<file path="config.mk">
export PLATFORM = ihp-sg13g2
export DESIGN_NAME = data_demux4
export DESIGN_NICKNAME = d
export VERILOG_FILES = /design/src/rtl/data_demux4_pkg.sv /design/src/rtl/data_demux4_slot.sv /design/src/rtl/data_demux4.sv
export SDC_FILE = /design/constraint.sdc
export NUM_CORES = 1
export LEC_CHECK = 0
export ABC_CLOCK_PERIOD_IN_PS = 1600
export BUFFER_PORTS_ARGS = -buffer_cell sg13g2_buf_2
export CAP_MARGIN = 40
export CORE_MARGIN = 17
export CORE_UTILIZATION = 46
export DETAILED_ROUTE_END_ITERATION = 8
export GPL_ROUTABILITY_DRIVEN = 1
export PLACE_DENSITY = 0.81
export SKIP_LAST_GASP = 1
export SLEW_MARGIN = 20
export SYNTH_ARGS = -nofsm -noshare
export SYNTH_HDL_FRONTEND = slang
export SYNTH_SLANG_ARGS = --single-unit
</file>
<file path="constraint.sdc">
create_clock -name i_clk -period 1.6 [get_ports i_clk]
set_input_delay 0.32 -clock i_clk [delete_from_list [all_inputs] [get_ports i_clk]]
set_output_delay 0.32 -clock i_clk [all_outputs]
set_load 0.02 [all_outputs]
</file>
<file path="src/rtl/data_demux4_pkg.sv">
// Shared types and constants for the 1:4 registered demultiplexer.
// Imported by the slot register and the top level.
package data_demux4_pkg;

  localparam int NUM_OUT = 4;
  localparam int WIDTH_DEF = 16;

  typedef logic [1:0] dest_t;

  localparam logic RR_MODE = 1'b1;
  localparam logic DIRECT_MODE = 1'b0;

endpackage

</file>
<file path="src/rtl/data_demux4_slot.sv">
// One-entry output slot: a load wins over a drain, so a word
// can be taken and replaced in the same cycle.
module data_demux4_slot
  import data_demux4_pkg::*;
#(
  parameter int WIDTH = WIDTH_DEF
) (
  input  logic             clk,
  input  logic             rst_n,
  input  logic             load,
  input  logic [WIDTH-1:0] din,
  input  logic             ready,
  output logic [WIDTH-1:0] data,
  output logic             valid
);

  always_ff @(posedge clk) begin
    if (!rst_n) begin
      valid <= 1'b0;
      data  <= '0;
    end else if (load) begin
      valid <= 1'b1;
      data  <= din;
    end else if (valid && ready) begin
      valid <= 1'b0;
    end
  end

endmodule

</file>
<file path="src/rtl/data_demux4.sv">
// 1:4 registered demultiplexer with direct or round-robin
// steering into four one-entry handshaked slots.
module data_demux4
  import data_demux4_pkg::*;
#(
  parameter int WIDTH = WIDTH_DEF
) (
  input  logic             i_clk,
  input  logic             i_rst_n,
  input  logic [WIDTH-1:0] i_data,
  input  logic [1:0]       i_ctrl,
  input  logic             i_rr_mode,
  input  logic             i_valid,
  output logic             o_ready,
  output logic [WIDTH-1:0] o_data_0,
  output logic [WIDTH-1:0] o_data_1,
  output logic [WIDTH-1:0] o_data_2,
  output logic [WIDTH-1:0] o_data_3,
  output logic             o_valid_0,
  output logic             o_valid_1,
  output logic             o_valid_2,
  output logic             o_valid_3,
  input  logic             i_ready_0,
  input  logic             i_ready_1,
  input  logic             i_ready_2,
  input  logic             i_ready_3,
  output logic [1:0]       o_rr_ptr
);

  dest_t              rr_ptr;
  dest_t              dest;
  logic               accept;
  logic [NUM_OUT-1:0] load;
  logic [NUM_OUT-1:0] valid;
  logic [NUM_OUT-1:0] ready;
  logic [WIDTH-1:0]   data [NUM_OUT];

  assign ready = {i_ready_3, i_ready_2, i_ready_1, i_ready_0};

  assign dest = (i_rr_mode == RR_MODE) ? rr_ptr : i_ctrl;

  // Pass-through: a full slot that drains this cycle can still load.
  assign o_ready = !valid[dest] || ready[dest];
  assign accept  = i_valid && o_ready;

  always_comb begin
    load = '0;
    if (accept) begin
      load[dest] = 1'b1;
    end
  end

  for (genvar k = 0; k < NUM_OUT; k++) begin : g_slot
    data_demux4_slot #(
      .WIDTH(WIDTH)
    ) u_slot (
      .clk  (i_clk),
      .rst_n(i_rst_n),
      .load (load[k]),
      .din  (i_data),
      .ready(ready[k]),
      .data (data[k]),
      .valid(valid[k])
    );
  end

  // Pointer only moves on an accepted round-robin word; never skips.
  always_ff @(posedge i_clk) begin
    if (!i_rst_n) begin
      rr_ptr <= '0;
    end else if (accept && i_rr_mode == RR_MODE) begin
      rr_ptr <= rr_ptr + 2'd1;
    end
  end

  assign o_rr_ptr  = rr_ptr;
  assign o_data_0  = data[0];
  assign o_data_1  = data[1];
  assign o_data_2  = data[2];
  assign o_data_3  = data[3];
  assign o_valid_0 = valid[0];
  assign o_valid_1 = valid[1];
  assign o_valid_2 = valid[2];
  assign o_valid_3 = valid[3];

endmodule

</file>
Yosys cells after proc, flatten, opt, wreduce, memory -nomap -nowiden
Index checks and enable logic that the tools add are counted.
{"block": "op_classes", "add_sub_neg": 1, "multipliers": 0, "n_div": 0, "n_lt_le_gt_ge": 2, "eq_ne": 0, "shift": 0, "n_mux": 16, "bitwise_logic": 0, "n_reduce_logical": 13}
{"operator": "1-bit two-way mux", "count": 11}
{"operator": "2-bit nonzero test", "count": 4}
{"operator": "1-bit logical AND", "count": 7}
{"operator": "1-bit binary-select mux with 2-bit select", "count": 2}
{"operator": "4-bit two-way mux", "count": 1}
{"operator": "2-bit by 3-bit < comparator with 1-bit output (second input constant)", "count": 1}
{"operator": "2-bit by 1-bit adder with 2-bit output (second input constant)", "count": 1}
{"operator": "1-bit demux with 2-bit select", "count": 1}
{"operator": "2-bit by 1-bit greater-or-equal comparator with 1-bit output (second input constant)", "count": 1}
{"operator": "2-bit two-way mux", "count": 1}
{"operator": "1-bit logical NOT", "count": 1}
{"operator": "1-bit logical OR", "count": 1}
{"block": "totals", "reg_bits": 70, "latchBits": 0, "mem_bits_rw": 0, "romBits": 0, "input_bits": 26, "mem_count": 0}

Longest topological paths before layout
Gate-level depths: netlist (run 1).
{"block": "logic_depth", "ltp_word": 8, "mapped_depth": 7}

Hierarchy
A second synthesis (run 1) with hierarchy kept.
{"block": "hier_totals", "hier_cells": 328, "hier_area_um2": 6040.1}
{"module": "data_demux4_slot", "instances": 4, "cells_per_inst": 74, "area_per_inst_um2": 1402.5}
{"module": "data_demux4", "instances": 1, "cells_per_inst": 32, "area_per_inst_um2": 430.0}

Worst setup path after synthesis (run 1)
No wires, ideal clock.
{"block": "synth_path", "path_type": "input -> register", "start": "input port i_rr_mode", "end": "register g_slot[0].u_slot.data[13]", "arrival_time_ns": 1.147, "t_required_ns": 1.471, "slack_ns": 0.324, "path_stages": 6, "n_path_buf": 2, "cell_sequence": "mux2_1 > buf_4 > nor4_2 > buf_8 > nand2b_1 > a21oi_2"}
{"block": "synth_between", "elab_chain_cells": 7}
{"item": "start: declaration", "line": "data_demux4.sv:12", "source": "input logic i_rr_mode,"}
{"item": "2-bit two-way mux *", "line": "data_demux4.sv:40", "source": "assign dest = (i_rr_mode == RR_MODE) ? rr_ptr : i_ctrl;"}
{"item": "parallel branches: the longest is 5 deep, another holds 2-bit by 3-bit < comparator with 1-bit output"}
{"item": "4-bit two-way mux *", "line": "data_demux4.sv:48", "source": "if (accept) begin"}
{"item": "end signal: assignment", "line": "data_demux4_slot.sv:23", "source": "data <= din;"}
{"item": "end: declaration", "line": "data_demux4_slot.sv:13", "source": "output logic [WIDTH-1:0] data,"}
Mark *: on every way between the ends. The select of a mux whose other input is x is not followed.
A chain may end at the register's enable or synchronous reset.

Worst setup path after layout (run 1)
{"block": "layout_path", "start": "register rr_ptr[1], in the netlist o_rr_ptr[1]", "end": "output port o_ready"}
{"block": "layout_between", "elab_chain_cells": 5}
{"item": "start: declaration", "line": "data_demux4.sv:30", "source": "dest_t rr_ptr;"}
{"item": "start signal: assignment", "line": "data_demux4.sv:72", "source": "rr_ptr <= rr_ptr + 2'd1;"}
{"item": "2-bit two-way mux *", "line": "data_demux4.sv:40"}
{"item": "1-bit binary-select mux with 2-bit select", "line": "data_demux4.sv:43", "source": "assign o_ready = !valid[dest] || ready[dest];"}
{"item": "1-bit two-way mux (implied by the code)", "line": "data_demux4.sv:43"}
{"item": "1-bit logical NOT", "line": "data_demux4.sv:43"}
{"item": "1-bit logical OR *", "line": "data_demux4.sv:43"}
{"item": "end: declaration", "line": "data_demux4.sv:14", "source": "output logic o_ready,"}
Mark *: on every way between the ends. The rest lies on a longest branch, timed or not. The select of a mux whose other input is x is not followed.

==> results of run 1 <==
## per-stage QoR
stage               cell area, um^2  cells  total power [mW]
detailed placement             7339    491             2.837
finish                         7789    518             4.074
global route                   7789    518             4.212
CTS                            7786    518             4.095
global placement               7339    491             2.826
floorplan                      6416    383             2.706
## cell usage in the layout (no fill, tap or decap), types with 7 or more instances in the layout
| cell type | instances |
|---|---|
| buf_2 | 104 |
| dfrbpq_1 | 70 |
| tiehi | 70 |
| a21oi_1 | 46 |
| o21ai_1 | 34 |
| nand3_1 | 32 |
| buf_1 | 26 |
| nand2b_1 | 21 |
| mux2_1 | 21 |
| and2_1 | 19 |
| buf_8 | 17 |
| inv_1 | 14 |
| nand2_2 | 11 |
| nand2_1 | 9 |
| a21oi_2 | 7 |
## layout make-up
cell class | instances | area share [%]
multi-input combinational | 214 | 28.23
tie | 70 | 6.522
timing repair buffer | 133 | 15.21
clock inverter | 10 | 0.6988
clock buffer | 17 | 5.031
sequential | 70 | 44.03
inverter | 4 | 0.2795
## cell families (layout without fill, tap and decap cells)
group / after synthesis / in the layout
mux: 22 / 22
other cells: 1 / 70
simple gates: 105 / 105
buf+inv: 29 / 164
flops: 70 / 70
compound gates: 87 / 87
## critical path, delay by kind of cell, from the launching register on
kind / cells / cell delay (ns)
AOI/OAI and AO/OA: 1 / 0.05
buffers and inverters: 2 / 0.22
DFF: 1 / 0.20
muxes: 2 / 0.30
and+or+nand+nor: 1 / 0.08
## per-layer routing
layer	vias to the layer above	share of wire [%]	routed length (um)
Metal3	60	41	5266
Metal1	1468	-	-
Metal5	-	0	0
Metal4	0	3.3	421
Metal2	1222	56	7240
## sequential cells by signal (all words and copies together) (netlist names)
| signal | count |
|---|---|
| o_rr_ptr | 2 |
| g_slot.u_slot.valid | 4 |
| g_slot.u_slot.data | 64 |
## power breakdown
group,internal [mW],total (mW),switching (mW)
combinational,0.133,0.346,0.213
sequential,2.45,2.47,0.0219
clock,0.771,1.26,0.486
## path summary, 6_finish.rpt
check / endpoint / startpoint / cells after the start
max: o_ready / o_rr_ptr[1]$_SDFFE_PN0P_ / 6
min: g_slot[0].u_slot.valid$_SDFFE_PN0P_ / i_rst_n / 3
max reg2reg: g_slot[3].u_slot.data[6]$_SDFFE_PN0P_ / o_rr_ptr[0]$_SDFFE_PN0P_ / 6
min reg2reg: g_slot[2].u_slot.data[15]$_SDFFE_PN0P_ / g_slot[2].u_slot.data[15]$_SDFFE_PN0P_ / 2
## what timing repair did
action,4_1_cts,5_1_grt
endpoints found under the hold margin,0,0
setup endpoints to repair,0,1
hold buffers,0,0
gates resized for setup,0,2
==> results.json, run 1 <==
{
  "syn_area_cell_um2": 18.84,
  "route.antenna.remaining_nets": 0,
  "status": "complete, but fails checks",
  "worst-r2r-setup-slack_ns": 0.35,
  "globalRoute.busiestLayer": "Metal2",
  "cts.sinks": 70,
  "worst_path_most_repeated_cell": "buf_2",
  "worst_tran_pin_value_ns": 0.2234,
  "layout_worst_path_cycle_share_pct": 93.73,
  "syn-instance-count": 314,
  "global_route.overflow_total": 0,
  "grt_pass1_vias": 2883,
  "synth-warning-count": 1,
  "postCtsSetupBuffers": 0,
  "yosys_most_used_dff": "dfrbpq_1",
  "ir_drop_v": 0.007515,
  "pre_cts_slack_ns": 0.1150,
  "critical_path.startpoint_type": "register",
  "power.density_cell_area_nw_per_um2": 523.0,
  "synth_simple_gate_area_share_pct": 16.41,
  "failing_checks": "max-fanout violations",
  "detail_route.wirelength_um": 12930,
  "grt_use_total_pct": 8.231,
  "register_area_um2": 3429,
  "largest_family_of_logic_cells_by_synthesized_area": "simple AND/OR/NAND/NOR gates",
  "clk_root_buffer_cell": "buf_4",
  "final.setup.tns_ns": 0,
  "post-synth-top-count-cell": "dfrbpq_1",
  "start_util_pct": 47.84,
  "nets": 536,
  "layout-drive-gt1-share_pct": 28.19,
  "placementRows": 29,
  "synth_top_cell_by_area": "dfrbpq_1",
  "globalRoutemetal4Util_pct": 0,
  "synthDominantCellAreaShare_pct": 57.98,
  "cp_cell_sequence": "mux2_2, buf_2, nor2_1, a21oi_1, mux2_1, buf_2",
  "initialDrtViolationCount": 109,
  "cts_buffers": 17,
  "postLayoutCoreUtil_pct": 62.99,
  "synth_compound_gate_area_share_pct": 13.99,
  "route.detailed.vias_per_inst": 5.309,
  "yosys-top-cells-area": "dfrbpq_1, a21oi_1, mux2_1",
  "element_type_at_the_critical_path_end": "output port",
  "portBuffers": 96,
  "finalSetupViolCount": 0,
  "slowest_stage": "dfrbpq_1",
  "io-pin-count": 97,
  "combined_area_of_the_multi_input_logic_cells_um2": 2199,
  "syn_to_final_growth_pct": 31.69,
  "wl_per_cell_um": 24.96,
  "diodes": 0,
  "grt_start_max_net_pins": 17,
  "gr-usage-metal2_pct": 22.33,
  "drcViolationCount": 0,
  "criticalPathCategory": "register to output port",
  "synth.area.mux_share_pct": 6.748,
  "critical_path.max_stage_delay_ns": 0.20,
  "cts.clk_slew.worst_paths_ns": 0.03,
  "die-width_um": 147.4,
  "tapcells": 0,
  "drv_cap": 0,
  "clk_latency_ns": 0.33,
  "max_freq_ghz": 0.6668,
  "worst-path-max-fanout": 6,
  "netlist-cell-type-count": 23,
  "portion_of_the_post_synthesis_area_used_by_sequential_elements_pct": 57.98,
  "max_slew_margin_pct": 91.09,
  "cts-htree-levels": 4,
  "fanout_violations": 1,
  "synth_xor_xnor_area_share_pct": 0,
  "cts.path.max_buffers": 2,
  "setup_ws_ns": 0.1003,
  "gpl_wtd_cong": 0.5008,
  "layout_min_cycle_time_ns": 1.500,
  "chipHeight_um": 147.4,
  "cts_tree": "built",
  "drt_pre_antenna_iters": 4,
  "max_slew_vio_count": 0,
  "clock-skew-final_ns": 0.004047,
  "rsz0062_at_grt": "no",
  "grt_util_metal3_pct": 11.85,
  "synth.top_cells.by_count": "dfrbpq_1, a21oi_1, o21ai_1",
  "crit_arrival_ns": 1.18,
  "syn_area_um2": 5915,
  "hold_violations": 0,
  "layout.filler_cells": 638,
  "postSynthRegisterBits": 70,
  "dr_total_vias": 2750,
  "power.leakage_nw": 329.8,
  "required_ns": 1.28,
  "placeable_core_area_um2": 12370,
  "final.hold.worst_slack_ns": 0.1775,
  "die-area_um2": 21730,
  "hold_class": "primary input to register",
  "number_of_antenna_violations_at_the_first_check_in_global_routing": 0,
  "hpwl_um": 10370,
  "grt_pass1_wl_um": 19710
}
No activity file was read; power rests on OpenSTA's default activity.
==> inputs of run 2 (changes only) <==
Settings changed: REMOVE_ABC_BUFFERS set to 1.
==> run 2 against run 1 <==
Effect of this change: the run still ends with max-fanout violations unresolved; combinational power hardly changed; non-clock buffer count down 3; utilization down 0.45 points; final area is 0.72% lower; total power decreased by 0.13%; sequential share of layout area rose by 0.32 points; fmax up 1.5%; die area unchanged; global-route usage increased by 0.33 points; clock-buffer cell count is the same; clock power about the same; worst setup slack improved by 0.021 ns; largest cell class unchanged.
==> results.json, run 2 (synthesis gave the netlist of run 1 again) <==
{
  "status": "complete, but fails checks",
  "failing_checks": "max-fanout violations",
  "placeable_core_area_um2": 12370,
  "clk_root_buffer_cell": "buf_4",
  "finalSetupViolCount": 0,
  "fanout_violations": 1,
  "largest_reg_flops": 64,
  "cts_buffers": 17,
  "cts_tree": "built",
  "postLayoutCoreUtil_pct": 62.54,
  "mostFrequentLayoutCells": "buf_2, dfrbpq_1, tiehi",
  "layout_worst_path_cycle_share_pct": 92.39,
  "syn_to_final_growth_pct": 30.74,
  "diodes": 0,
  "power.leakage_nw": 326.7,
  "grt_pass1_wl_um": 20600,
  "element_type_at_the_critical_path_end": "output port",
  "dr_total_vias": 2745,
  "worst-r2r-setup-slack_ns": 0.38,
  "layout_commonest_cell": "buf_2",
  "cts.sinks": 70,
  "route.detailed.vias_per_inst": 5.330,
  "ir_drop_v": 0.004490,
  "placementRows": 29,
  "portBuffers": 96,
  "hold_violations": 0,
  "layout_min_cycle_time_ns": 1.478,
  "crit_arrival_ns": 1.16,
  "max_slew_margin_pct": 92.12,
  "global_route.overflow_total": 0,
  "io-pin-count": 97,
  "cts-htree-levels": 4,
  "chipHeight_um": 147.4,
  "nets": 533,
  "grt_start_max_net_pins": 17,
  "hold_class": "primary input to register",
  "required_ns": 1.28,
  "final.hold.worst_slack_ns": 0.1832,
  "drt_pre_antenna_iters": 4,
  "hpwl_um": 10450,
  "rsz0062_at_grt": "no",
  "die-area_um2": 21730,
  "cts.path.max_buffers": 2,
  "largest_register": "g_slot.u_slot.data",
  "layout-drive-gt1-share_pct": 27.38,
  "metal4WireLength_um": 206,
  "detail_route.wirelength_um": 13050,
  "start_util_pct": 47.84,
  "route.antenna.remaining_nets": 0,
  "route.layer.metal2.wl_um": 7245,
  "clk_latency_ns": 0.33,
  "wl_per_cell_um": 25.34,
  "drv_cap": 0,
  "critical_path.startpoint_type": "register",
  "grt_pass1_vias": 2969,
  "grt_use_total_pct": 8.564,
  "number_of_antenna_violations_at_the_first_check_in_global_routing": 0,
  "final_total_pwr_mw": 4.069,
  "postCtsSetupBuffers": 0,
  "max_freq_ghz": 0.6765,
  "cts-hold-fix-buffers": 0,
  "pre_cts_slack_ns": 0.1393,
  "gpl_wtd_cong": 0.5150,
  "power.density_cell_area_nw_per_um2": 526.1,
  "wl_metal3_um": 5597,
  "die-width_um": 147.4,
  "tapcells": 0,
  "worst_tran_pin_value_ns": 0.1976,
  "max_slew_vio_count": 0,
  "initialDrtViolationCount": 169,
  "worst-path-max-fanout": 7,
  "cts.clk_slew.worst_paths_ns": 0.03,
  "clock-skew-final_ns": 0.003250,
  "drcViolationCount": 0,
  "criticalPathCategory": "register to output port",
  "setup_ws_ns": 0.1218,
  "cts.repair.resized": 0,
  "final.setup.tns_ns": 0
}
run 2: changes by cell type in the layout (fill, tap and decap cells not counted), sizes merged:
cell and delta:
buf -3
run 2: layout make-up:
type	instances	area, um^2
Multi-Input combinational cell	214	2199
Inverter	4	21.77
Fill cell	667	4632
Clock buffer	17	391.9
Clock inverter	10	54.43
Tie cell	70	508.0
Sequential cell	70	3429
Timing Repair Buffer	130	1129
run 2: path summary, 6_finish.rpt:
| check | from | endpoint | cells past startpoint |
|---|---|---|---|
| setup / recovery | o_rr_ptr[1]$_SDFFE_PN0P_ | o_ready | 4 |
| hold / removal | i_data[12] | g_slot[0].u_slot.data[12]$_SDFFE_PN0P_ | 3 |
| setup reg to reg | o_rr_ptr[0]$_SDFFE_PN0P_ | g_slot[3].u_slot.data[0]$_SDFFE_PN0P_ | 5 |
| hold reg to reg | g_slot[0].u_slot.data[8]$_SDFFE_PN0P_ | g_slot[0].u_slot.data[8]$_SDFFE_PN0P_ | 2 |
run 2: critical path: stages (launching register included):
cell      delay, ns
dfrbpq_1       0.22
mux2_2         0.18
mux2_1         0.20
mux2_1         0.13
buf_2          0.10
run 2: through the flow:
stage | instances | area, um^2
after floorplan | 358 | 6156
after global placement | 488 | 7285
after detailed placement | 488 | 7285
after CTS | 515 | 7731
after global routing | 515 | 7733
final | 515 | 7733
run 2: power by group:
part	internal [mW]	switching, mW
sequential	2.45	0.0231
clock	0.771	0.483
combinational	0.126	0.217
total	3.35	0.723
run 2: routing by layer:
layer,global-route usage (%),share of wire (%),vias to the layer above
Metal1,-,-,1463
Metal2,22.29,56,1238
Metal3,13.05,43,44
Metal4,0,1.6,0
Metal5,0,0,-
